This design was run with modified .lib files in place of the original ASAP7 PDK's. Gate delays, capacitances and power were changed (see the excerpt below), so these are not the results of the original ASAP7. The PDK's .lef, .gds and wire RC files are unchanged.

### config.mk
export PLATFORM = asap7
export DESIGN_NAME = fifo_wr_ctrl_flat
export DESIGN_NICKNAME = d
export VERILOG_FILES = /design/src/rtl/fifo_wr_ctrl_if.sv /design/src/rtl/fifo_wr_ctrl.sv /design/src/flat_wrapper.sv
export SDC_FILE = /design/constraint.sdc
export NUM_CORES = 1
export LEC_CHECK = 0
export ABC_CLOCK_PERIOD_IN_PS = 250
export BUFFER_PORTS_ARGS = -buffer_cell BUFx2_ASAP7_75t_R
export CORE_MARGIN = 1.5
export CORE_UTILIZATION = 45
export CORNER = TC
export DETAILED_ROUTE_END_ITERATION = 10
export PLACE_DENSITY = 0.75
export SKIP_CTS_REPAIR_TIMING = 1
export SLEW_MARGIN = 20
export SYNTH_ARGS = -nofsm -noshare
export SYNTH_HDL_FRONTEND = slang
export SYNTH_SLANG_ARGS = --single-unit
export TC_NLDM_LIB_FILES = /design/modified/asap7sc7p5t_AO_RVT_TT_nldm_211120.lib /design/modified/asap7sc7p5t_INVBUF_RVT_TT_nldm_220122.lib /design/modified/asap7sc7p5t_OA_RVT_TT_nldm_211120.lib /design/modified/asap7sc7p5t_SIMPLE_RVT_TT_nldm_211120.lib /design/modified/asap7sc7p5t_SEQ_RVT_TT_nldm_220123.lib
### constraint.sdc
# times in ps, capacitances in fF
create_clock -name clk -period 250 [get_ports clk]
set_input_delay 12.5 -clock clk [delete_from_list [all_inputs] [get_ports clk]]
set_output_delay 12.5 -clock clk [all_outputs]
set_load 2 [all_outputs]
### src/rtl/fifo_wr_ctrl_if.sv
// Write-side handshake, RAM write port, pointer and flag bundle
// for the async FIFO write controller.
interface fifo_wr_ctrl_if #(
  parameter int AW = 4
);
  logic          s_axis_tvalid;
  logic          s_axis_tready;
  logic [AW:0]   rptr_gray_sync;
  logic [AW-1:0] waddr;
  logic          wen;
  logic [AW:0]   wptr_gray;
  logic          full;
  logic          almost_full;
  logic [AW:0]   wlevel;

  modport slave (
    input  s_axis_tvalid,
    input  rptr_gray_sync,
    output s_axis_tready,
    output waddr,
    output wen,
    output wptr_gray,
    output full,
    output almost_full,
    output wlevel
  );

  modport master (
    output s_axis_tvalid,
    output rptr_gray_sync,
    input  s_axis_tready,
    input  waddr,
    input  wen,
    input  wptr_gray,
    input  full,
    input  almost_full,
    input  wlevel
  );
endinterface

### src/rtl/fifo_wr_ctrl.sv
// Async FIFO write-domain controller: write pointer (bin/Gray),
// RAM write strobe, and full / almost_full / level flags.
module fifo_wr_ctrl #(
  parameter int AW        = 4,
  parameter int AFULL_THR = 14
) (
  input logic             clk,
  input logic             rst_n,
  fifo_wr_ctrl_if.slave   bus
);
  localparam logic [AW:0] THR = (AW+1)'(AFULL_THR);

  logic [AW:0] r_wptr_bin;
  logic [AW:0] r_wptr_gray;
  logic [AW:0] r_wlevel;
  logic        r_full;
  logic        r_afull;

  logic        w_tready;
  logic        w_push;
  logic [AW:0] w_bin_next;
  logic [AW:0] w_gray_next;
  logic [AW:0] w_rbin;
  logic [AW:0] w_diff;
  logic [AW:0] w_full_cmp;

  assign w_tready    = rst_n & ~r_full;
  assign w_push      = bus.s_axis_tvalid & w_tready;
  assign w_bin_next  = r_wptr_bin + {{AW{1'b0}}, w_push};
  assign w_gray_next = w_bin_next ^ (w_bin_next >> 1);

  // Gray-to-binary: each bit is the XOR of all bits at or above it.
  always_comb begin
    w_rbin = '0;
    for (int i = 0; i <= AW; i++) begin
      w_rbin[i] = ^(bus.rptr_gray_sync >> i);
    end
  end

  assign w_diff     = w_bin_next - w_rbin;
  assign w_full_cmp = {~bus.rptr_gray_sync[AW:AW-1],
                       bus.rptr_gray_sync[AW-2:0]};

  always_ff @(posedge clk) begin
    if (!rst_n) begin
      r_wptr_bin  <= '0;
      r_wptr_gray <= '0;
      r_wlevel    <= '0;
      r_full      <= 1'b0;
      r_afull     <= 1'b0;
    end else begin
      r_wptr_bin  <= w_bin_next;
      r_wptr_gray <= w_gray_next;
      r_wlevel    <= w_diff;
      r_full      <= (w_gray_next == w_full_cmp);
      r_afull     <= (w_diff >= THR);
    end
  end

  assign bus.s_axis_tready = w_tready;
  assign bus.wen           = w_push;
  assign bus.waddr         = r_wptr_bin[AW-1:0];
  assign bus.wptr_gray     = r_wptr_gray;
  assign bus.full          = r_full;
  assign bus.almost_full   = r_afull;
  assign bus.wlevel        = r_wlevel;
endmodule
### src/flat_wrapper.sv
// flat-port wrapper written by rule: the top's interface ports become plain ports
module fifo_wr_ctrl_flat 
#(
  parameter int AW        = 4,
  parameter int AFULL_THR = 14
)
  (clk, rst_n, bus_s_axis_tvalid, bus_rptr_gray_sync, bus_s_axis_tready, bus_waddr, bus_wen, bus_wptr_gray, bus_full, bus_almost_full, bus_wlevel);
  fifo_wr_ctrl_if #(.AW(AW)) bus_i ();
  input logic clk;
  input logic rst_n;
  input wire logic [$bits(bus_i.s_axis_tvalid)-1:0] bus_s_axis_tvalid;
  input wire logic [$bits(bus_i.rptr_gray_sync)-1:0] bus_rptr_gray_sync;
  output wire logic [$bits(bus_i.s_axis_tready)-1:0] bus_s_axis_tready;
  output wire logic [$bits(bus_i.waddr)-1:0] bus_waddr;
  output wire logic [$bits(bus_i.wen)-1:0] bus_wen;
  output wire logic [$bits(bus_i.wptr_gray)-1:0] bus_wptr_gray;
  output wire logic [$bits(bus_i.full)-1:0] bus_full;
  output wire logic [$bits(bus_i.almost_full)-1:0] bus_almost_full;
  output wire logic [$bits(bus_i.wlevel)-1:0] bus_wlevel;
  assign bus_i.s_axis_tvalid = bus_s_axis_tvalid;
  assign bus_i.rptr_gray_sync = bus_rptr_gray_sync;
  assign bus_s_axis_tready = bus_i.s_axis_tready;
  assign bus_waddr = bus_i.waddr;
  assign bus_wen = bus_i.wen;
  assign bus_wptr_gray = bus_i.wptr_gray;
  assign bus_full = bus_i.full;
  assign bus_almost_full = bus_i.almost_full;
  assign bus_wlevel = bus_i.wlevel;
  fifo_wr_ctrl #(.AW(AW), .AFULL_THR(AFULL_THR)) u_core (.clk(clk), .rst_n(rst_n), .bus(bus_i));
endmodule
### asap7_excerpts/config.mk
# Some lines of asap7/config.mk
# A value set with ?= is a default, which the design's own settings replace.
export DONT_USE_CELLS          = *x1p*_ASAP7* *xp*_ASAP7*
export DONT_USE_CELLS          += SDF* ICG*
export IO_PLACER_H             ?= M4
export IO_PLACER_V             ?= M5
export PLACE_DENSITY ?= 0.60
export MIN_ROUTING_LAYER       ?= M2
export MIN_CLK_ROUTING_LAYER   ?= M4
export MAX_ROUTING_LAYER       ?= M7
### asap7_excerpts/tech.lef
# Some lines of asap7/lef/asap7_tech_1x_201209.lef
LAYER M1
  TYPE ROUTING ;
  DIRECTION VERTICAL ;
  PITCH 0.036 ;
  WIDTH 0.018 ;
END M1
LAYER M2
  TYPE ROUTING ;
  DIRECTION HORIZONTAL ;
  WIDTH 0.018 ;
  PITCH 0.045 0.036 ;
END M2
LAYER M3
  TYPE ROUTING ;
  DIRECTION VERTICAL ;
  PITCH 0.036 ;
  WIDTH 0.018 ;
END M3
LAYER M4
  TYPE ROUTING ;
  DIRECTION HORIZONTAL ;
  PITCH 0.048 ;
  WIDTH 0.024 ;
END M4
LAYER M5
  TYPE ROUTING ;
  DIRECTION VERTICAL ;
  PITCH 0.048 ;
  WIDTH 0.024 ;
END M5
LAYER M6
  TYPE ROUTING ;
  DIRECTION HORIZONTAL ;
  PITCH 0.064 ;
  WIDTH 0.032 ;
END M6
LAYER M7
  TYPE ROUTING ;
  DIRECTION VERTICAL ;
  PITCH 0.064 ;
  WIDTH 0.032 ;
  TYPE ROUTING ;
  DIRECTION VERTICAL ;
END M7
# Some lines of asap7/lef/asap7sc7p5t_28_R_1x_220121a.lef
SITE asap7sc7p5t
  CLASS CORE ;
  SIZE 0.054 BY 0.270 ;
END asap7sc7p5t
### asap7_excerpts/setRC.tcl
# Some lines of asap7/setRC.tcl
# Resistance in kohm and capacitance in fF, per um of wire. Final timing uses extracted values instead.
set_layer_rc -layer M2 -resistance 4.62311E-02 -capacitance 1.84542E-01
set_layer_rc -layer M3 -resistance 3.63251E-02 -capacitance 1.53955E-01
set_layer_rc -layer M4 -resistance 2.03083E-02 -capacitance 1.89434E-01
set_layer_rc -layer M5 -resistance 1.93005E-02 -capacitance 1.71593E-01
set_layer_rc -layer M6 -resistance 1.18619E-02 -capacitance 1.76146E-01
set_layer_rc -layer M7 -resistance 1.25311E-02 -capacitance 1.47030E-01
set_wire_rc -signal -resistance 3.23151E-02 -capacitance 1.73323E-01
set_wire_rc -clock -resistance 5.13971E-02 -capacitance 1.44549E-01
### asap7_excerpts/modified/cells.lib
/* Modified .lib (not the original ASAP7 values) */
/* An excerpt, not the whole library; the values are the modified ones that the flow read. Cells:
   for some kinds of gate, the type with the most instances after synthesis (run 1). Some cells of
   the worst setup path after layout (run 1) are included. Some of that path's arcs have their delay
   table, with only the index points near the path's slews and loads. Where several tables fit an
   arc's edges, the slowest sets its delay; tables that set no delay on this path are left out. The
   other tables are samples, cut to their first index points. Units and nominal conditions, the same
   in each file, are given once. Everything else is left out. */
/* /design/modified/asap7sc7p5t_AO_RVT_TT_nldm_211120.lib (modified) */
library (asap7sc7p5t_AO_RVT_TT_nldm_211120) {
  delay_model : table_lookup;
  capacitive_load_unit (1,ff);
  leakage_power_unit : "1pW";
  time_unit : "1ps";
  voltage_unit : "1V";
  nom_voltage : 0.7;
  lu_table_template (delay_template_7x7_x1) {
    variable_1 : input_net_transition;
    variable_2 : total_output_net_capacitance;
  }
  cell (AOI21x1_ASAP7_75t_R) {
    area : 0.11664;
    leakage_power () {
      value : 246.3;
    }
    pin (Y) {
      direction : output;
      function : "(!A1 * !B) + (!A2 * !B)";
      timing () {
        related_pin : "A1";
        timing_sense : negative_unate;
        timing_type : combinational;
        cell_rise (delay_template_7x7_x1) {
          index_1 ("5, 10");
          index_2 ("0.36, 0.72");
          values ( \
            "5.26335, 6.24767", \
            "6.06675, 7.04173" \
          );
        }
      }
    }
    pin (A1) {
      direction : input;
      capacitance : 1.17927;
    }
    pin (A2) {
      direction : input;
      capacitance : 1.02109;
    }
    pin (B) {
      direction : input;
      capacitance : 1.20243;
    }
  }
}
/* /design/modified/asap7sc7p5t_INVBUF_RVT_TT_nldm_220122.lib (modified) */
library (asap7sc7p5t_INVBUF_RVT_TT_nldm_211120) {
  lu_table_template (delay_template_7x7_x1) {
    variable_1 : input_net_transition;
    variable_2 : total_output_net_capacitance;
  }
  power_lut_template (power_template_7x7_x1) {
    variable_1 : input_transition_time;
    variable_2 : total_output_net_capacitance;
  }
  cell (BUFx2_ASAP7_75t_R) {
    area : 0.0729;
    leakage_power () {
      value : 356.072;
    }
    pin (Y) {
      direction : output;
      function : "A";
      timing () {
        related_pin : "A";
        timing_sense : positive_unate;
        timing_type : combinational;
        cell_rise (delay_template_7x7_x1) {
          index_1 ("5, 10, 20");
          index_2 ("1.44, 2.88, 5.76");
          values ( \
            "14.3968, 17.2155, 22.2949", \
            "15.9081, 18.6676, 23.84", \
            "18.6545, 21.4326, 26.4895" \
          );
        }
      }
    }
    pin (A) {
      direction : input;
      capacitance : 0.673192;
    }
  }
  cell (INVx1_ASAP7_75t_R) {
    area : 0.04374;
    leakage_power () {
      value : 110.503;
    }
    pin (Y) {
      direction : output;
      function : "!A";
      timing () {
        related_pin : "A";
        timing_sense : negative_unate;
        timing_type : combinational;
        cell_rise (delay_template_7x7_x1) {
          index_1 ("5, 10");
          index_2 ("0.72, 1.44");
          values ( \
            "4.00615, 5.70792", \
            "5.04563, 6.73722" \
          );
        }
      }
      internal_power () {
        related_pin : "A";
        rise_power (power_template_7x7_x1) {
          index_1 ("5, 10, 20");
          index_2 ("0.72, 1.44");
          values ( \
            "0.187227, 0.192126", \
            "0.179005, 0.183627", \
            "0.176122, 0.179043" \
          );
        }
      }
    }
    pin (A) {
      direction : input;
      capacitance : 0.632327;
    }
  }
}
/* /design/modified/asap7sc7p5t_OA_RVT_TT_nldm_211120.lib (modified) */
library (asap7sc7p5t_OA_RVT_TT_nldm_211120) {
  lu_table_template (delay_template_7x7_x1) {
    variable_1 : input_net_transition;
    variable_2 : total_output_net_capacitance;
  }
  cell (OA21x2_ASAP7_75t_R) {
    area : 0.10206;
    leakage_power () {
      value : 236.503;
    }
    pin (Y) {
      direction : output;
      function : "(A1 * B) + (A2 * B)";
      timing () {
        related_pin : "A1";
        timing_sense : positive_unate;
        timing_type : combinational;
        cell_rise (delay_template_7x7_x1) {
          index_1 ("5, 10, 20");
          index_2 ("1.44, 2.88");
          values ( \
            "13.252, 15.569", \
            "14.2075, 16.5229", \
            "16.2873, 18.5675" \
          );
        }
      }
    }
    pin (A1) {
      direction : input;
      capacitance : 0.64898;
    }
    pin (A2) {
      direction : input;
      capacitance : 0.684322;
    }
    pin (B) {
      direction : input;
      capacitance : 0.670005;
    }
  }
}
/* /design/modified/asap7sc7p5t_SIMPLE_RVT_TT_nldm_211120.lib (modified) */
library (asap7sc7p5t_SIMPLE_RVT_TT_nldm_211120) {
  lu_table_template (delay_template_7x7_x1) {
    variable_1 : input_net_transition;
    variable_2 : total_output_net_capacitance;
  }
  power_lut_template (power_template_7x7_x1) {
    variable_1 : input_transition_time;
    variable_2 : total_output_net_capacitance;
  }
  cell (AND2x2_ASAP7_75t_R) {
    area : 0.08748;
    leakage_power () {
      value : 271.113;
    }
    pin (Y) {
      direction : output;
      function : "(A * B)";
      timing () {
        related_pin : "A";
        timing_sense : positive_unate;
        timing_type : combinational;
        cell_rise (delay_template_7x7_x1) {
          index_1 ("5, 10");
          index_2 ("1.44, 2.88");
          values ( \
            "11.773, 13.9439", \
            "12.5068, 14.6712" \
          );
        }
      }
    }
    pin (A) {
      direction : input;
      capacitance : 0.584824;
    }
    pin (B) {
      direction : input;
      capacitance : 0.63685;
    }
  }
  cell (FAx1_ASAP7_75t_R) {
    area : 0.20412;
    leakage_power () {
      value : 420.134;
    }
    pin (CON) {
      direction : output;
      function : "(!A * !B) + (!A * !CI) + (!B * !CI)";
      timing () {
        related_pin : "CI";
        timing_sense : negative_unate;
        timing_type : combinational;
        when : "(!A * B)";
        cell_rise (delay_template_7x7_x1) {
          index_1 ("5, 10");
          index_2 ("2.88, 5.76, 11.52");
          values ( \
            "24.3303, 39.7142, 70.3752", \
            "25.3695, 40.8977, 71.5734" \
          );
        }
      }
    }
    pin (SN) {
      direction : output;
      function : "(A * B * !CI) + (A * !B * CI) + (!A * B * CI) + (!A * !B * !CI)";
    }
    pin (A) {
      direction : input;
      capacitance : 1.69907;
    }
    pin (B) {
      direction : input;
      capacitance : 1.85694;
    }
    pin (CI) {
      direction : input;
      capacitance : 1.38985;
    }
  }
  cell (NAND2x1_ASAP7_75t_R) {
    area : 0.08748;
    leakage_power () {
      value : 225.352;
    }
    pin (Y) {
      direction : output;
      function : "(!A) + (!B)";
    }
    pin (A) {
      direction : input;
      capacitance : 1.28724;
    }
    pin (B) {
      direction : input;
      capacitance : 1.28743;
    }
  }
  cell (NAND3x1_ASAP7_75t_R) {
    area : 0.16038;
    pin (Y) {
      direction : output;
      function : "(!A) + (!B) + (!C)";
      timing () {
        related_pin : "A";
        timing_sense : negative_unate;
        timing_type : combinational;
        cell_fall (delay_template_7x7_x1) {
          index_1 ("5, 10, 20, 40");
          index_2 ("0.72, 1.44, 2.88");
          values ( \
            "4.13375, 5.37162, 7.77703", \
            "5.02159, 6.2435, 8.63577", \
            "6.22332, 7.83968, 10.5002", \
            "7.71549, 9.94416, 13.4735" \
          );
        }
      }
    }
    pin (A) {
      direction : input;
      capacitance : 1.68165;
    }
    pin (B) {
      direction : input;
      capacitance : 1.63843;
    }
    pin (C) {
      direction : input;
      capacitance : 1.5704;
    }
  }
  cell (NOR2x1_ASAP7_75t_R) {
    area : 0.08748;
    leakage_power () {
      value : 196.951;
    }
    pin (Y) {
      direction : output;
      function : "(!A * !B)";
      timing () {
        related_pin : "A";
        timing_sense : negative_unate;
        timing_type : combinational;
        cell_rise (delay_template_7x7_x1) {
          index_1 ("5, 10");
          index_2 ("0.72, 1.44");
          values ( \
            "5.88756, 7.66735", \
            "6.84139, 8.63524" \
          );
        }
      }
    }
    pin (A) {
      direction : input;
      capacitance : 1.08147;
    }
    pin (B) {
      direction : input;
      capacitance : 1.09855;
    }
  }
  cell (OR2x6_ASAP7_75t_R) {
    area : 0.17496;
    pin (Y) {
      direction : output;
      function : "(A) + (B)";
      timing () {
        related_pin : "B";
        timing_sense : positive_unate;
        timing_type : combinational;
        cell_fall (delay_template_7x7_x1) {
          index_1 ("5, 10, 20");
          index_2 ("2.88, 5.76, 11.52");
          values ( \
            "16.9757, 18.8524, 21.8633", \
            "17.8944, 19.771, 22.7759", \
            "19.6249, 21.501, 24.5134" \
          );
        }
      }
    }
    pin (A) {
      direction : input;
      capacitance : 1.4133;
    }
    pin (B) {
      direction : input;
      capacitance : 1.39406;
    }
  }
  cell (OR3x1_ASAP7_75t_R) {
    area : 0.08748;
    leakage_power () {
      value : 272.651;
    }
    pin (Y) {
      direction : output;
      function : "(A) + (B) + (C)";
    }
    pin (A) {
      direction : input;
      capacitance : 0.822198;
    }
    pin (B) {
      direction : input;
      capacitance : 0.768756;
    }
    pin (C) {
      direction : input;
      capacitance : 0.769154;
    }
  }
  cell (XNOR2x2_ASAP7_75t_R) {
    area : 0.16038;
    leakage_power () {
      value : 465.978;
    }
    pin (Y) {
      direction : output;
      function : "(A * B) + (!A * !B)";
      timing () {
        related_pin : "A";
        timing_sense : negative_unate;
        timing_type : combinational;
        when : "!B";
        cell_fall (delay_template_7x7_x1) {
          index_1 ("5, 10");
          index_2 ("1.44, 2.88");
          values ( \
            "24.6433, 27.2946", \
            "25.8662, 28.5168" \
          );
        }
      }
      internal_power () {
        related_pin : "B";
        when : "!A";
        rise_power (power_template_7x7_x1) {
          index_1 ("5, 10");
          index_2 ("1.44, 2.88");
          values ( \
            "0.455413, 0.462702", \
            "0.451731, 0.458718" \
          );
        }
      }
    }
    pin (A) {
      direction : input;
      capacitance : 1.35199;
    }
    pin (B) {
      direction : input;
      capacitance : 1.30708;
    }
  }
}
/* /design/modified/asap7sc7p5t_SEQ_RVT_TT_nldm_220123.lib (modified) */
library (asap7sc7p5t_SEQ_RVT_TT_nldm_220123) {
  lu_table_template (delay_template_7x7) {
    variable_1 : input_net_transition;
    variable_2 : total_output_net_capacitance;
  }
  power_lut_template (passive_power_template_7x1) {
    variable_1 : input_transition_time;
  }
  cell (DFFHQNx1_ASAP7_75t_R) {
    area : 0.2916;
    leakage_power () {
      value : 314.74;
    }
    pin (QN) {
      direction : output;
      function : "IQN";
      timing () {
        related_pin : "CLK";
        timing_sense : non_unate;
        timing_type : rising_edge;
        cell_fall (delay_template_7x7) {
          index_1 ("10, 20, 40");
          index_2 ("2.88, 5.76");
          values ( \
            "46.1192, 55.5634", \
            "48.6053, 58.0519", \
            "52.8824, 62.3306" \
          );
        }
      }
    }
    pin (CLK) {
      direction : input;
      capacitance : 0.488978;
      internal_power () {
        when : "(!D * !QN)";
        fall_power (passive_power_template_7x1) {
          index_1 ("5, 10");
          values ( \
            "0.814849, 0.809975" \
          );
        }
      }
    }
    pin (D) {
      direction : input;
      capacitance : 0.575587;
    }
    ff (IQN,IQNN) {
      clocked_on : "CLK";
      next_state : "!D";
    }
  }
}
(results with the modified .lib)
* After elaboration in Yosys (flattened, before gate mapping)
Cells that the tools add are included.
** Word-level totals
- Register bits :: 17
- Bits in latches :: 0
- RAM bits :: 0
- Memory bits (read-only) :: 0
- Input bits :: 8
- Output and inout port bits :: 18
- Logic and storage cells :: 19
- Memories kept :: 0
** Cells by class
- Add/subtract/negate cells :: 2
- Multipliers :: 0
- Div/mod/pow operators :: 0
- Order comparisons :: 1
- Eq/ne operators :: 1
- Shift-type cells :: 0
- Muxes and demuxes :: 0
- Bitwise gates (word level) :: 5
- Reduce and logical (&&, ||, !) cells :: 5
** Operators with widths (count)
- 5-bit parity :: 5
- 5-bit by 1-bit adder with 5-bit output :: 1
- 5-bit equality test :: 1
- 5-bit by 4-bit greater-or-equal comparator with 1-bit output, second input constant :: 1
- 5-bit subtractor :: 1
- 5-bit by 4-bit XOR with 5-bit output :: 1
- 1-bit bitwise AND :: 2
- 2-bit inverter :: 1
- 1-bit inverter :: 1

* Depth between registers and ports, before layout
Gate-level depths: netlist (run 1).
- Word-level depth :: 6
- Mapped depth :: 11
- Depth with buffers taken out :: 11

* Least setup slack after synthesis (run 1)
OpenSTA, ideal clock, no wires.
- Kind :: input-to-reg
- Start point :: in bus_rptr_gray_sync[4]
- End point :: reg u_core.r_afull, in the netlist u_core.bus.almost_full
- Library setup time :: 15.3 ps
- Data arrival time :: 267.5 ps
- Data required time :: 234.7 ps
- Slack :: -32.8 ps
- Stages :: 11
- Buffers on the path :: 0
- Cells stage by stage :: XOR2x2 XNOR2x1 XNOR2x2 XOR2x1 OR2x6 FAx1 FAx1 XOR2x2 XNOR2x2 NAND3x1 NAND3x1
** Between the ends
- Longest elaborated chain between the ends :: 3
- Elaborated cells on any way between the ends :: 7
- Those cells by class :: add/sub (1); order compare (1); reduce/logical (5)
** Ends and longest elaborated chain
- from (decl) :: line flat_wrapper.sv:12 : input wire logic [$bits(bus_i.rptr_gray_sync)-1:0] bus_rptr_gray_sync;
- 5-bit parity :: line fifo_wr_ctrl.sv:36 : w_rbin[i] = ^(bus.rptr_gray_sync >> i);
- 5-bit subtractor * :: line fifo_wr_ctrl.sv:40 : assign w_diff = w_bin_next - w_rbin;
- 5-bit by 4-bit greater-or-equal comparator with 1-bit output * :: line fifo_wr_ctrl.sv:56 : r_afull <= (w_diff >= THR);
- to (signal assigned) :: line fifo_wr_ctrl.sv:56
- to (decl) :: line fifo_wr_ctrl.sv:17 : logic r_afull;
Every way passes the cells marked *; elsewhere a longest branch is shown, timed or not.
A chain may end at the register's enable or synchronous reset.

* Final worst setup path (run 1)
- Start point :: reg u_core.r_full, in the netlist u_core.bus.full
- End point :: reg u_core.r_afull, in the netlist u_core.bus.almost_full
** Between the ends
- Longest elaborated chain between the ends :: 6
** Ends and longest elaborated chain
- from (decl) :: line fifo_wr_ctrl.sv:16 : logic r_full;
- from (signal assigned) :: line fifo_wr_ctrl.sv:55 : r_full <= (w_gray_next == w_full_cmp);
- 1-bit inverter :: line fifo_wr_ctrl.sv:27 : assign w_tready = rst_n & ~r_full;
- 1-bit bitwise AND :: line fifo_wr_ctrl.sv:27
- 1-bit bitwise AND :: line fifo_wr_ctrl.sv:28 : assign w_push = bus.s_axis_tvalid & w_tready;
- 5-bit by 1-bit adder with 5-bit output :: line fifo_wr_ctrl.sv:29 : assign w_bin_next = r_wptr_bin + {{AW{1'b0}}, w_push};
- 5-bit subtractor :: line fifo_wr_ctrl.sv:40
- 5-bit by 4-bit greater-or-equal comparator with 1-bit output :: line fifo_wr_ctrl.sv:56
No other way between the ends.

* Use of the excerpt's cells after synthesis (run 1)
** Instances and area
- INVx1 :: count 24, area 1.050 um2
- DFFHQNx1 :: count 16, area 4.666 um2
- AND2x2 :: count 10, area 0.875 um2
- XNOR2x2 :: count 9, area 1.443 um2
- AOI21x1 :: count 5, area 0.583 um2
- NAND2x1 :: count 5, area 0.437 um2
- OR3x1 :: count 5, area 0.437 um2
- OA21x2 :: count 3, area 0.306 um2
- BUFx2 :: count 3, area 0.219 um2
- FAx1 :: count 2, area 0.408 um2
- NAND3x1 :: count 2, area 0.321 um2
- NOR2x1 :: count 2, area 0.175 um2
- OR2x6 :: count 1, area 0.175 um2
- other types (16) :: count 30, area 3.893 um2
- total :: count 117, area 14.988 um2

* Cell delays on the worst setup path of the routed design (run 1)
With extracted wires. A load is pins plus wire; the timer also models wire resistance, so a delay can differ from the table's value at that load.
** Launch
- Kind :: reg-to-reg
- Launch clock arrival :: 36.5 ps
** Arc by arc
- DFFHQNx1 :: timing arc CLK->QN, edge in and out rise->fall, wire delay to the input 0.0 ps, input slew 23.0 ps, load 4.37 fF, arc delay 54.0 ps, output arrival 90.5 ps
- NAND3x2 :: timing arc C->Y, edge in and out fall->rise, wire delay to the input 0.3 ps, input slew 35.5 ps, load 5.00 fF, arc delay 19.4 ps, output arrival 110.3 ps
- XNOR2x2 :: timing arc B->Y, edge in and out rise->fall, wire delay to the input 0.5 ps, input slew 22.8 ps, load 2.44 fF, arc delay 30.0 ps, output arrival 140.8 ps
- OR2x6 :: timing arc B->Y, edge in and out fall->fall, wire delay to the input 0.3 ps, input slew 11.5 ps, load 2.38 fF, arc delay 17.8 ps, output arrival 158.9 ps
- FAx1 :: timing arc CI->CON, edge in and out fall->rise, wire delay to the input 0.1 ps, input slew 7.0 ps, load 3.84 fF, arc delay 29.8 ps, output arrival 188.8 ps
- FAx1 :: timing arc CI->CON, edge in and out rise->fall, wire delay to the input 0.3 ps, input slew 58.0 ps, load 1.43 fF, arc delay 22.8 ps, output arrival 211.9 ps
- XOR2x2 :: timing arc A->Y, edge in and out fall->rise, wire delay to the input 0.1 ps, input slew 27.0 ps, load 1.38 fF, arc delay 28.2 ps, output arrival 240.2 ps
- XNOR2x2 :: timing arc A->Y, edge in and out rise->fall, wire delay to the input 0.1 ps, input slew 9.1 ps, load 2.47 fF, arc delay 27.5 ps, output arrival 267.8 ps
- NAND3x1 :: timing arc A->Y, edge in and out fall->rise, wire delay to the input 0.2 ps, input slew 11.5 ps, load 1.99 fF, arc delay 10.1 ps, output arrival 278.1 ps
- NAND3x1 :: timing arc A->Y, edge in and out rise->fall, wire delay to the input 0.2 ps, input slew 17.5 ps, load 0.71 fF, arc delay 5.9 ps, output arrival 284.3 ps
** End of the path
- Data arrival time :: 284.3 ps
- Data required time :: 285.0 ps
- Slack :: 0.6 ps

(results with the modified .lib)
==> results of run 1 <==
[kinds of logic (layout without fill, tap and decap cells)]
family | Yosys count | in the layout | synth area share, %
xor+xnor | 16 | 16 | 17.5
compound gates | 18 | 18 | 14.2
flops | 16 | 16 | 31.1
buf+inv | 27 | 73 | 8.46
fa+ha+maj | 3 | 3 | 3.60
simple gates | 37 | 37 | 25.1
[stage by stage]
| step | setup WS [ps] | utilization (%) |
|---|---|---|
| detailed placement | -29.3 | 63.0 |
| global route | -8.38 | 64.3 |
| CTS | -1.98 | 63.7 |
| global placement | -26.1 | 63.0 |
| finish | 0.631 | 64.3 |
| floorplan | -27.2 | - |
[area by class of cell]
class                      count  area share (%)
tap                           40            5.87
inverter                      24            5.28
timing repair buffer          46            18.7
multi-input combinational     74            45.6
sequential                    16            23.5
clock buffer                   3            1.10
[worst max-delay path, stage by stage (launching register included)]
cell and delay [ps]:
DFFHQNx1 54, NAND3x2 19, XNOR2x2 30, OR2x6 18, FAx1 30, FAx1 23
XOR2x2 28, XNOR2x2 27, NAND3x1 10, NAND3x1 6
[placed cells by master (no fill, tap or decap)]
cell / n
AND2x2: 10
AND3x1: 6
AND5x1: 1
AO21x1: 4
AO221x1: 1
AOI211x1: 1
AOI21x1: 5
BUFx2: 28
BUFx3: 20
BUFx6f: 1
DFFHQNx1: 16
FAx1: 2
INVx1: 24
MAJx2: 1
NAND2x1: 5
NAND3x1: 2
NAND3x2: 1
NOR2x1: 2
OA211x2: 2
OA21x2: 3
OA31x2: 1
OAI21x1: 1
OR2x2: 1
OR2x6: 1
OR3x1: 5
OR4x1: 2
OR5x1: 1
XNOR2x1: 3
XNOR2x2: 9
XOR2x1: 1
XOR2x2: 3
[sequential cells by signal, indices dropped and copies added, names as in the netlist]
signal,flops
u_core.bus.wlevel,5
u_core.bus.full,1
u_core.bus.wptr_gray,5
u_core.bus.almost_full,1
u_core.r_wptr_bin,4
[path summary, 6_finish.rpt]
| path | start | to | slack [ps] | depth (start not counted) |
|---|---|---|---|---|
| hold / removal | bus_rptr_gray_sync[1] | u_core.bus.full$_SDFF_PN0_ | 13 | 3 |
| hold reg to reg | u_core.r_wptr_bin[1]$_SDFF_PN0_ | u_core.r_wptr_bin[1]$_SDFF_PN0_ | 66 | 3 |
| setup reg to reg | u_core.bus.full$_SDFF_PN0_ | u_core.bus.almost_full$_SDFF_PN0_ | 0.6 | 9 |
| setup / recovery | u_core.bus.full$_SDFF_PN0_ | u_core.bus.almost_full$_SDFF_PN0_ | 0.6 | 9 |
[cells in the mapped netlist]
master	number
MAJx2	1
OR2x6	1
OR4x1	2
OAI21x1	1
XNOR2x2	9
AOI211x1	1
AO221x1	1
AND3x1	6
AO21x1	4
OA21x2	3
DFFHQNx1	16
AND5x1	1
NOR2x1	2
AND2x2	10
NAND3x2	1
NAND2x1	5
OR3x1	5
OA31x2	1
BUFx2	3
OR2x2	1
AOI21x1	5
XOR2x2	3
FAx1	2
XNOR2x1	3
XOR2x1	1
INVx1	24
OA211x2	2
NAND3x1	2
OR5x1	1
[where the power goes]
part           leakage (nW)  total [mW]  internal [mW]  switching, mW
sequential             4.89       0.126          0.124        0.00251
combinational          31.9       0.106         0.0581         0.0482
clock                 0.534      0.0373         0.0136         0.0237
total                  37.3       0.270          0.195         0.0744
[metal layers]
metal / GRT usage [%] / wire length, um / up-vias
M6: 0 / 0 / 0
M1: - / - / 455
M5: 2.02 / 15 / 0
M4: 1.70 / 27 / 19
M7: 0 / 0 / -
M2: 9.19 / 96 / 546
M3: 9.34 / 136 / 63
==> metrics.sh, run 1 <==
POSTPLACECELLAREA_SQ_UM=19.5
NETLIST.TOP_CELL.BY_AREA='DFFHQNx1'
FIRST_GLOBAL_VIAS=1057
YS_WARN_COUNT=1
YOSYSSEQAREASHARE_PCT=31.1
FILLER_CELL_COUNT_IN_THE_FINAL_LAYOUT=176
FF_LATCH_AREA_SQ_UM=4.67
CTS.PATH.MAX_BUFFERS=2
NUMBER_OF_DETAILED_ROUTING_ITERATIONS_RUN_BEFORE_ANTENNA_REPAIR=2
WORST_HOLD_PATH_TYPE='in -> reg'
FINALPOWER_uW=270
RSZ_0062_RAISED_AFTER_GLOBAL_ROUTING='yes'
POWER_LEAKAGE_nW=37.3
TRITONCTS='built'
POWERDENSITY_mW_PER_MM2=13600
FMAX_MHz=4010
TIMING_WORST_SETUP_PATH_TYPE='reg -> reg'
CP.ARRIVAL_PS=284
FLOORPLAN.CORE_AREA_SQ_UM=30.9
CTS_HTREE_LEVELS=1
MAPPEDNETLISTNETS=127
ROUTED_VIA_DENSITY=5.33
TIMING.FINAL.HOLD_VIOLATIONS=0
VERTICAL_EXTENT_OF_THE_DIE_UM=8.77
POSTSYNTHREGISTERBITS=16
HOLD_WS_PS=13.2
WORST_CLOCK_SKEW_PS=2.47
ROUTED_WIRE_LENGTH_PER_INSTANCE_UM=1.35
MULTI_INPUT_AREA_SQ_UM=9.05
AREA_DELTA_SYNTH_FINAL_PCT=32.6
CELL_AREA_AFTER_TECHNOLOGY_MAPPING_SQ_UM=15.0
GRT_PASS1_WL_UM=449
DRIVE_GT1_SHARE_PCT=49.7
CTS.ROOT.BUFFER_CELL='BUFx2'
PLACEMENT.IO_BUFFERS=25
FINAL_PERIOD_MINUS_WORST_SETUP_SLACK_PS=249
GLOBALROUTETOTALUTIL_PCT=4.56
PLACEMENT_ROWS=20
CRITICAL_PATH.MAX_FANOUT=5
VDD_IR_DROP_MAX_mV=6.88
FINAL_SLEW_VIOLATIONS=0
CTS_NUM_SINKS=16
POSTSYNTHCELLCOUNT=117
CLK_LATENCY_PS=37
GRT_START_MAX_NET_PINS=15
POSTSYNTHAREAPERCELL_SQ_UM=0.128
STDCELL_AREA_SQ_UM=19.9
WORSTSETUPSTARTPOINTTYPE='flip-flop'
IOPINCOUNT=26
NUM_VIAS=1083
OUTCOME='complete, no violations'
CRIT_REQUIRED_PS=285
FINISH.NET_COUNT=175
GP_ROUTABILITY_CONGESTION=0.470
TIMING.SETUP.TNS_PS=0
CAP_VIOL_MAX_COUNT=0
YOSYS.CELL_TYPES.COUNT=29
DIEWIDTH_UM=8.77
DETAIL_ROUTE.DRC_VIOLATIONS=0
OVERFLOW=0
DR.FIRST_ITER.DRC_COUNT=39
POST-DP-HPWL_UM=240
ANTENNA_CELLS_INSERTED=0
FINALWIRELENGTH_UM=274
FLOORPLAN.INITIALDENSITY_PCT=48.5
YOSYSTOPAREACELLSHARE_PCT=31.1
PERIOD_SHARE_PCT=99.7
ANT_NETS=0
SYNTHTOPCELLSBYAREA='DFFHQNx1 31%, XNOR2x2 9.6%, INVx1 7.0%, AND2x2 5.8%, AOI21x1 3.9%'
CLK_PIN_SLEW_WORST_PATHS_PS=23
CTS_MADE_BUFFERS=3
SLEW_HEADROOM_PCT=80.0
END_KIND='flip-flop'
DPL.CELL_COUNT=198
FP.DIEAREA_SQ_UM=76.9
FINAL_SETUP_VIOLATION_COUNT=0
FINAL-INSTANCE-COUNT-EXCL-FILL=203
WORSTMARGINPINSLEW_PS=64.1
Note: power is estimated with default switching activity, not from simulation.
==> inputs of run 2 (changes only) <==
CORE_ASPECT_RATIO = 1.75   (was default)
CORE_UTILIZATION = 40   (was 45)
PLACE_DENSITY = 0.68   (was 0.75)
(results with the modified .lib)
==> run 2 against run 1 <==
  * The flow now finishes with violations (setup timing)
  * Hold slack got worse by 0.12 ps
  * Power is 1.3% lower
  * Register-to-register slack lost 2 ps
  * Clock power is essentially flat
  * Core utilization down 8.4 points
  * Fmax decreased by 0.90%
  * Wire length is 2.2% higher
  * Critical path type unchanged
  * Cell count is 7.4% higher
==> metrics.sh, run 2 (synthesized netlist as in run 1, its figures left out) <==
NUMBER_OF_DETAILED_ROUTING_ITERATIONS_RUN_BEFORE_ANTENNA_REPAIR=2  # unchanged
GRT_START_MAX_NET_PINS=15  # unchanged
CTS_MADE_BUFFERS=3  # unchanged
DETAIL_ROUTE.DRC_VIOLATIONS=0  # unchanged
M3_WIRELENGTH_UM=169  # was 136 um
PLACEMENT_ROWS=29  # was 20
CRIT_REQUIRED_PS=285  # about the same
VIOLATIONS='setup timing'
FINISH.NET_COUNT=172  # was 175
POST-DP-HPWL_UM=251  # was 240 um
END_KIND='flip-flop'  # unchanged
FINALWIRELENGTH_UM=280  # was 274 um
NUM_VIAS=1043  # was 1083
R2R-END='u_core.bus.almost_full$_SDFF_PN0_'  # unchanged
FIRST_GLOBAL_VIAS=1144  # was 1057
WORSTSETUPSTARTPOINTTYPE='flip-flop'  # unchanged
VERTICAL_EXTENT_OF_THE_DIE_UM=11.1  # was 8.77 um
TIMING.FINAL.HOLD_VIOLATIONS=0  # unchanged
FLOORPLAN.CORE_AREA_SQ_UM=35.9  # was 30.9 sq um
WORST_HOLD_PATH.NUM_CELLS=3  # unchanged
CTS_NUM_SINKS=16  # unchanged
WORST_CLOCK_SKEW_PS=2.47  # about the same
CTS.PATH.MAX_BUFFERS=2  # unchanged
RSZ_0062_RAISED_AFTER_GLOBAL_ROUTING='yes'  # unchanged
AREA_DELTA_SYNTH_FINAL_PCT=34.0  # was 32.6%
ROUTED_VIA_DENSITY=4.78  # was 5.33
DR.FIRST_ITER.DRC_COUNT=21  # was 39
CRITICAL_PATH.MAX_FANOUT=4  # was 5
ANTENNA_CELLS_INSERTED=0  # unchanged
CLK_PIN_SLEW_WORST_PATHS_PS=23  # about the same
R2R.WORST_PATH.CELLS=9  # unchanged
TIMING.REG2REG.SETUP_SLACK_PS=-2  # was 0.6 ps
ANT_NETS=0  # unchanged
STARTPOINT='u_core.bus.full$_SDFF_PN0_'  # unchanged
ROUTED_WIRE_LENGTH_PER_INSTANCE_UM=1.28  # was 1.35 um
CAP_VIOL_MAX_COUNT=0  # unchanged
CP.ARRIVAL_PS=287  # was 284 ps
WL_M4_UM=18  # was 27 um
PRECTSSETUPSLACK_PS=-31.2  # was -29.3 ps
FINAL_PERIOD_MINUS_WORST_SETUP_SLACK_PS=252  # was 249 ps
VDD_IR_DROP_MAX_mV=4.82  # was 6.88 mV
OVERFLOW=0  # unchanged
CTS.ROOT.BUFFER_CELL='BUFx2'  # unchanged
SLEW_HEADROOM_PCT=80.3  # was 80.0%
GRT_PASS1_WL_UM=488  # was 449 um
WORST_HOLD_PATH_TYPE='in -> reg'  # unchanged
POWERDENSITY_mW_PER_MM2=13300  # was 13600 mW/mm^2
WL_M2_UM=84  # was 96 um
CLK_LATENCY_PS=37  # about the same
IOPINCOUNT=26  # unchanged
DRIVE_GT1_SHARE_PCT=48.8  # was 49.7%
DIEWIDTH_UM=7.63  # was 8.77 um
GLOBALROUTETOTALUTIL_PCT=4.45  # was 4.56%
DPL.CELL_COUNT=214  # was 198
HOLD_PATH_STARTPOINT='bus_rptr_gray_sync[1]'  # unchanged
CTS_HTREE_LEVELS=1  # unchanged
FINALPOWER_uW=266  # was 270 uW
TIMING_WORST_SETUP_PATH_TYPE='reg -> reg'  # unchanged
FINAL_SLEW_VIOLATIONS=0  # unchanged
FINAL_CORE_UTILIZATION_PCT=55.9  # was 64.3%
POSTLAYOUTSETUPSLACKWORST_PS=-1.64  # was 0.631 ps
TRITONCTS='built'  # unchanged
WORSTMARGINPINSLEW_PS=63.0  # was 64.1 ps
PLACEMENT.IO_BUFFERS=25  # unchanged
FLOORPLAN.INITIALDENSITY_PCT=41.7  # was 48.5%
FINAL_SETUP_VIOLATION_COUNT=1  # was 0
R2R-START='u_core.bus.full$_SDFF_PN0_'  # unchanged
MOSTFREQUENTLAYOUTCELL='BUFx2'  # unchanged
FMAX_MHz=3970  # was 4010 MHz
LAYOUT.CELLS.MOST_COMMON_LIST='28 x BUFx2, 24 x INVx1, 18 x BUFx3'  # was 28 x BUFx2, 24 x INVx1, 20 x BUFx3
MIN_TO='u_core.bus.full$_SDFF_PN0_'  # unchanged
FINAL-INSTANCE-COUNT-EXCL-FILL=218  # was 203
OUTCOME='finished with violations'  # was complete, no violations
FP.DIEAREA_SQ_UM=84.6  # was 76.9 sq um
PERIOD_SHARE_PCT=101  # was 99.7%
GP_ROUTABILITY_CONGESTION=0.506  # was 0.470
POWER_LEAKAGE_nW=35.9  # was 37.3 nW
[run 2: cell types whose count changed in the layout (fill, tap and decap cells not counted)]
cell / previous run / this run
BUFx3: 20 / 18
BUFx6f: 1 / 0
[run 2: worst max-delay path, stage by stage, from the launching register on]
cell and delay [ps]:
DFFHQNx1 54, NAND3x2 18, XNOR2x2 31, OR2x6 18
FAx1 32, FAx1 23, XOR2x2 28, XNOR2x2 28
NAND3x1 10, NAND3x1 6
[run 2: metrics by stage]
stage	hold WS, ps	area [sq um]	TNS [ps]
2_1_floorplan	11.8	15.0	-68.2
3_3_place_gp	53.4	19.8	-74.3
3_5_place_dp	54.3	19.8	-83.1
4_1_cts	11.7	20.0	-3.63
5_1_grt	13.0	20.1	-8.67
6_report	13.0	20.1	-1.64
[run 2: power by group]
group	leakage, nW	internal (mW)	total, mW	switching [mW]
Combinational	30.5	0.0549	0.103	0.0479
Clock	0.534	0.0136	0.0371	0.0236
Sequential	4.89	0.124	0.126	0.00269
Total	35.9	0.192	0.266	0.0741
[run 2: final cells by class]
class,instances,area (sq um)
Tap cell,58,1.69
Multi-Input combinational cell,74,9.05
Inverter,24,1.05
Timing Repair Buffer,43,3.40
Sequential cell,16,4.67
Fill cell,217,15.9
Clock buffer,3,0.219
[run 2: how the worst max path moves through the flow]
stage	end	slack, ps	cells after the start
2_1_floorplan	u_core.bus.almost_full$_SDFF_PN0_	-27	11
3_3_place_gp	u_core.bus.almost_full$_SDFF_PN0_	-28	13
3_5_place_dp	u_core.bus.almost_full$_SDFF_PN0_	-31	13
4_1_cts	u_core.bus.almost_full$_SDFF_PN0_	-4	9
5_1_grt	u_core.bus.almost_full$_SDFF_PN0_	-7	9
6_report	u_core.bus.almost_full$_SDFF_PN0_	-2	9
[run 2: routing by layer]
layer | vias up | share of wire (%) | global-route usage, %
M6 | 0 | 0 | 0
M5 | 0 | 2.9 | 1.63
M2 | 540 | 30 | 7.17
M4 | 14 | 6.4 | 1.37
M3 | 43 | 60 | 11.0
M7 | - | 0 | 0
M1 | 446 | - | -
==> inputs of run 3 (changes only) <==
CTS_BUF_LIST = BUFx8_ASAP7_75t_R   (was default)
(results with the modified .lib)
==> run 3 against run 2 <==
  * The flow now finishes without violations
  * Clock power increased by 87%
  * Final area increased by 1.5%
  * Register-to-register slack improved by 3 ps
  * Wire length increased by 1.1%
  * Flip-flop and latch count unchanged
  * First-iteration DRC count increased by 52%
  * Critical path type unchanged
  * Largest cell class unchanged
==> metrics.sh, run 3 (synthesized netlist as in run 1, its figures left out) <==
OUTCOME='complete, no violations'  # was finished with violations
FINAL_CORE_UTILIZATION_PCT=56.7  # was 55.9%
NUM_VIAS=1049  # was 1043
R2R.WORST_PATH.CELLS=9  # unchanged
FINALWIRELENGTH_UM=283  # was 280 um
CPPEAKSTAGEDELAY_PS=51  # was 54 ps
DETAIL_ROUTE.DRC_VIOLATIONS=0  # unchanged
POST-DP-HPWL_UM=251  # unchanged
FP.DIEAREA_SQ_UM=84.6  # unchanged
POWER_REPORT.INTERNAL_TOTAL_uW=225  # was 192 uW
WORSTSETUPSTARTPOINTTYPE='flip-flop'  # unchanged
TIMING.FINAL.HOLD_VIOLATIONS=0  # unchanged
VDD_IR_DROP_MAX_mV=6.24  # was 4.82 mV
GLOBALROUTETOTALUTIL_PCT=4.48  # was 4.45%
SLEW_HEADROOM_PCT=80.4  # was 80.3%
OVERFLOW=0  # unchanged
PERIOD_SHARE_PCT=99.6  # was 101%
GRT_START_MAX_NET_PINS=15  # unchanged
WL_M4_UM=16  # was 18 um
POWERDENSITY_mW_PER_MM2=14700  # was 13300 mW/mm^2
P_CLK_SHARE_PCT=23.1  # was 13.9%
PLACEMENT.IO_BUFFERS=25  # unchanged
VERTICAL_EXTENT_OF_THE_DIE_UM=11.1  # unchanged
DIEWIDTH_UM=7.63  # unchanged
GP_ROUTABILITY_CONGESTION=0.506  # unchanged
M3_WIRELENGTH_UM=167  # was 169 um
NUMBER_OF_DETAILED_ROUTING_ITERATIONS_RUN_BEFORE_ANTENNA_REPAIR=2  # unchanged
PWR-SHARE-SEQ_PCT=42.7  # was 47.4%
CRIT_REQUIRED_PS=284  # was 285 ps
FINAL_PERIOD_MINUS_WORST_SETUP_SLACK_PS=249  # was 252 ps
WORST_PATH_MAX_DELAY_CELL='DFFHQNx1'  # unchanged
P_COMB_SHARE_PCT=34.2  # was 38.6%
FILLER_CELL_COUNT_IN_THE_FINAL_LAYOUT=215  # was 217
FLOORPLAN.INITIALDENSITY_PCT=41.7  # unchanged
FINAL_SLEW_VIOLATIONS=0  # unchanged
CLK_PIN_SLEW_WORST_PATHS_PS=11  # was 23 ps
LAYOUT.CELLS.MOST_COMMON_LIST='25 x BUFx2, 24 x INVx1, 18 x BUFx3'  # was 28 x BUFx2, 24 x INVx1, 18 x BUFx3
ANT_NETS=0  # unchanged
MOSTFREQUENTLAYOUTCELL='BUFx2'  # unchanged
HOLD_PATH_STARTPOINT='bus_rptr_gray_sync[0]'  # was bus_rptr_gray_sync[1]
FINAL_SETUP_VIOLATION_COUNT=0  # was 1
TIMING_WORST_SETUP_PATH_TYPE='reg -> reg'  # unchanged
MIN_TO='u_core.bus.full$_SDFF_PN0_'  # unchanged
CTS_HTREE_LEVELS=1  # unchanged
POWER_LEAKAGE_nW=37.2  # was 35.9 nW
TIMING.REG2REG.SETUP_SLACK_PS=1  # was -2 ps
CTS_MADE_BUFFERS=3  # unchanged
P_SW_SHARE_PCT=25.2  # was 27.8%
CAP_VIOL_MAX_COUNT=0  # unchanged
DPL.CELL_COUNT=214  # unchanged
FINAL-INSTANCE-COUNT-EXCL-FILL=218  # unchanged
FMAX_MHz=4020  # was 3970 MHz
CRIT_CHAIN='NAND3x2 > XNOR2x2 > OR2x6 > FAx1 > FAx1 > XOR2x2 > XNOR2x2 > NAND3x1 > NAND3x1'  # unchanged
DRIVE_GT1_SHARE_PCT=48.8  # unchanged
FIRST_GLOBAL_VIAS=1143  # was 1144
WORSTMARGINPINSLEW_PS=62.9  # was 63.0 ps
IOPINCOUNT=26  # unchanged
RSZ_0062_RAISED_AFTER_GLOBAL_ROUTING='yes'  # unchanged
WL_M2_UM=88  # was 84 um
GRT_PASS1_WL_UM=487  # was 488 um
TRITONCTS='built'  # unchanged
POSTPLACECELLAREA_SQ_UM=19.8  # unchanged
ANTENNA_CELLS_INSERTED=0  # unchanged
END_KIND='flip-flop'  # unchanged
R2R-START='u_core.bus.full$_SDFF_PN0_'  # unchanged
R2R-END='u_core.bus.almost_full$_SDFF_PN0_'  # unchanged
CLK_LATENCY_PS=37  # about the same
CTS_NUM_SINKS=16  # unchanged
ROUTED_VIA_DENSITY=4.81  # was 4.78
STDCELL_AREA_SQ_UM=20.4  # was 20.1 sq um
HOLD_WS_PS=16.5  # was 13.0 ps
AREA_DELTA_SYNTH_FINAL_PCT=36.0  # was 34.0%
WORST_HOLD_PATH.NUM_CELLS=3  # unchanged
FINISH.NET_COUNT=172  # unchanged
CP.ARRIVAL_PS=283  # was 287 ps
PLACEMENT_ROWS=29  # unchanged
FLOORPLAN.CORE_AREA_SQ_UM=35.9  # unchanged
ROUTED_WIRE_LENGTH_PER_INSTANCE_UM=1.30  # was 1.28 um
CTS.PATH.MAX_BUFFERS=2  # unchanged
DR.FIRST_ITER.DRC_COUNT=32  # was 21
CRITICAL_PATH.MAX_FANOUT=4  # unchanged
SWITCH_PWR_uW=75.8  # was 74.1 uW
CTS.ROOT.BUFFER_CELL='BUFx8'  # was BUFx2
WORST_HOLD_PATH_TYPE='in -> reg'  # unchanged
WORST_CLOCK_SKEW_PS=0.980  # was 2.47 ps
## run 3: worst max-delay path by stage
stage                               startpoint                                 to  slack (ps)  cells after the start
floorplan                bus_rptr_gray_sync[3]  u_core.bus.almost_full$_SDFF_PN0_         -27                     11
global placement         bus_rptr_gray_sync[3]  u_core.bus.almost_full$_SDFF_PN0_         -28                     13
detailed placement       bus_rptr_gray_sync[3]  u_core.bus.almost_full$_SDFF_PN0_         -31                     13
CTS                 u_core.bus.full$_SDFF_PN0_  u_core.bus.almost_full$_SDFF_PN0_          -1                      9
global route        u_core.bus.full$_SDFF_PN0_  u_core.bus.almost_full$_SDFF_PN0_          -5                      9
finish              u_core.bus.full$_SDFF_PN0_  u_core.bus.almost_full$_SDFF_PN0_           1                      9
## run 3: routing by layer
| layer | track usage (%) | part of all wire, % | vias up |
|---|---|---|---|
| M7 | 0 | 0 | - |
| M6 | 0 | 0 | 0 |
| M5 | 1.92 | 3.9 | 0 |
| M4 | 1.37 | 5.7 | 17 |
| M3 | 10.8 | 59 | 40 |
| M2 | 7.21 | 31 | 545 |
| M1 | - | - | 447 |
## run 3: critical path: cells and delay by family, from the launching register on
| kind | cells | cell delay [ps] |
|---|---|---|
| flops | 1 | 51 |
| fa+ha+maj | 2 | 55 |
| xor+xnor | 3 | 87 |
| simple gates | 4 | 52 |
## run 3: stage by stage
step           setup slack (ps)  power [mW]  TNS, ps
2_1_floorplan             -27.2       0.202    -68.2
3_3_place_gp              -28.4       0.233    -74.3
3_5_place_dp              -31.2       0.234    -83.1
4_1_cts                  -0.980       0.302   -0.980
5_1_grt                   -4.95       0.308    -5.20
6_report                   1.01       0.300        0
## run 3: final cells by class
class	instances	area, sq um	share of cell area, %
clock buffers	3	0.525	2.58
multi-input cells	74	9.05	44.4
inverters	24	1.05	5.15
well taps	58	1.69	8.30
repair buffers	43	3.40	16.7
flip-flops and latches	16	4.67	22.9
## run 3: power groups by stage
stage,logic [mW],registers (mW),clock network [mW]
final,0.103,0.128,0.0695
after global routing,0.107,0.129,0.0721
after CTS,0.104,0.128,0.0698
after detailed placement,0.103,0.131,0
after global placement,0.102,0.131,0
after floorplan,0.0706,0.131,0
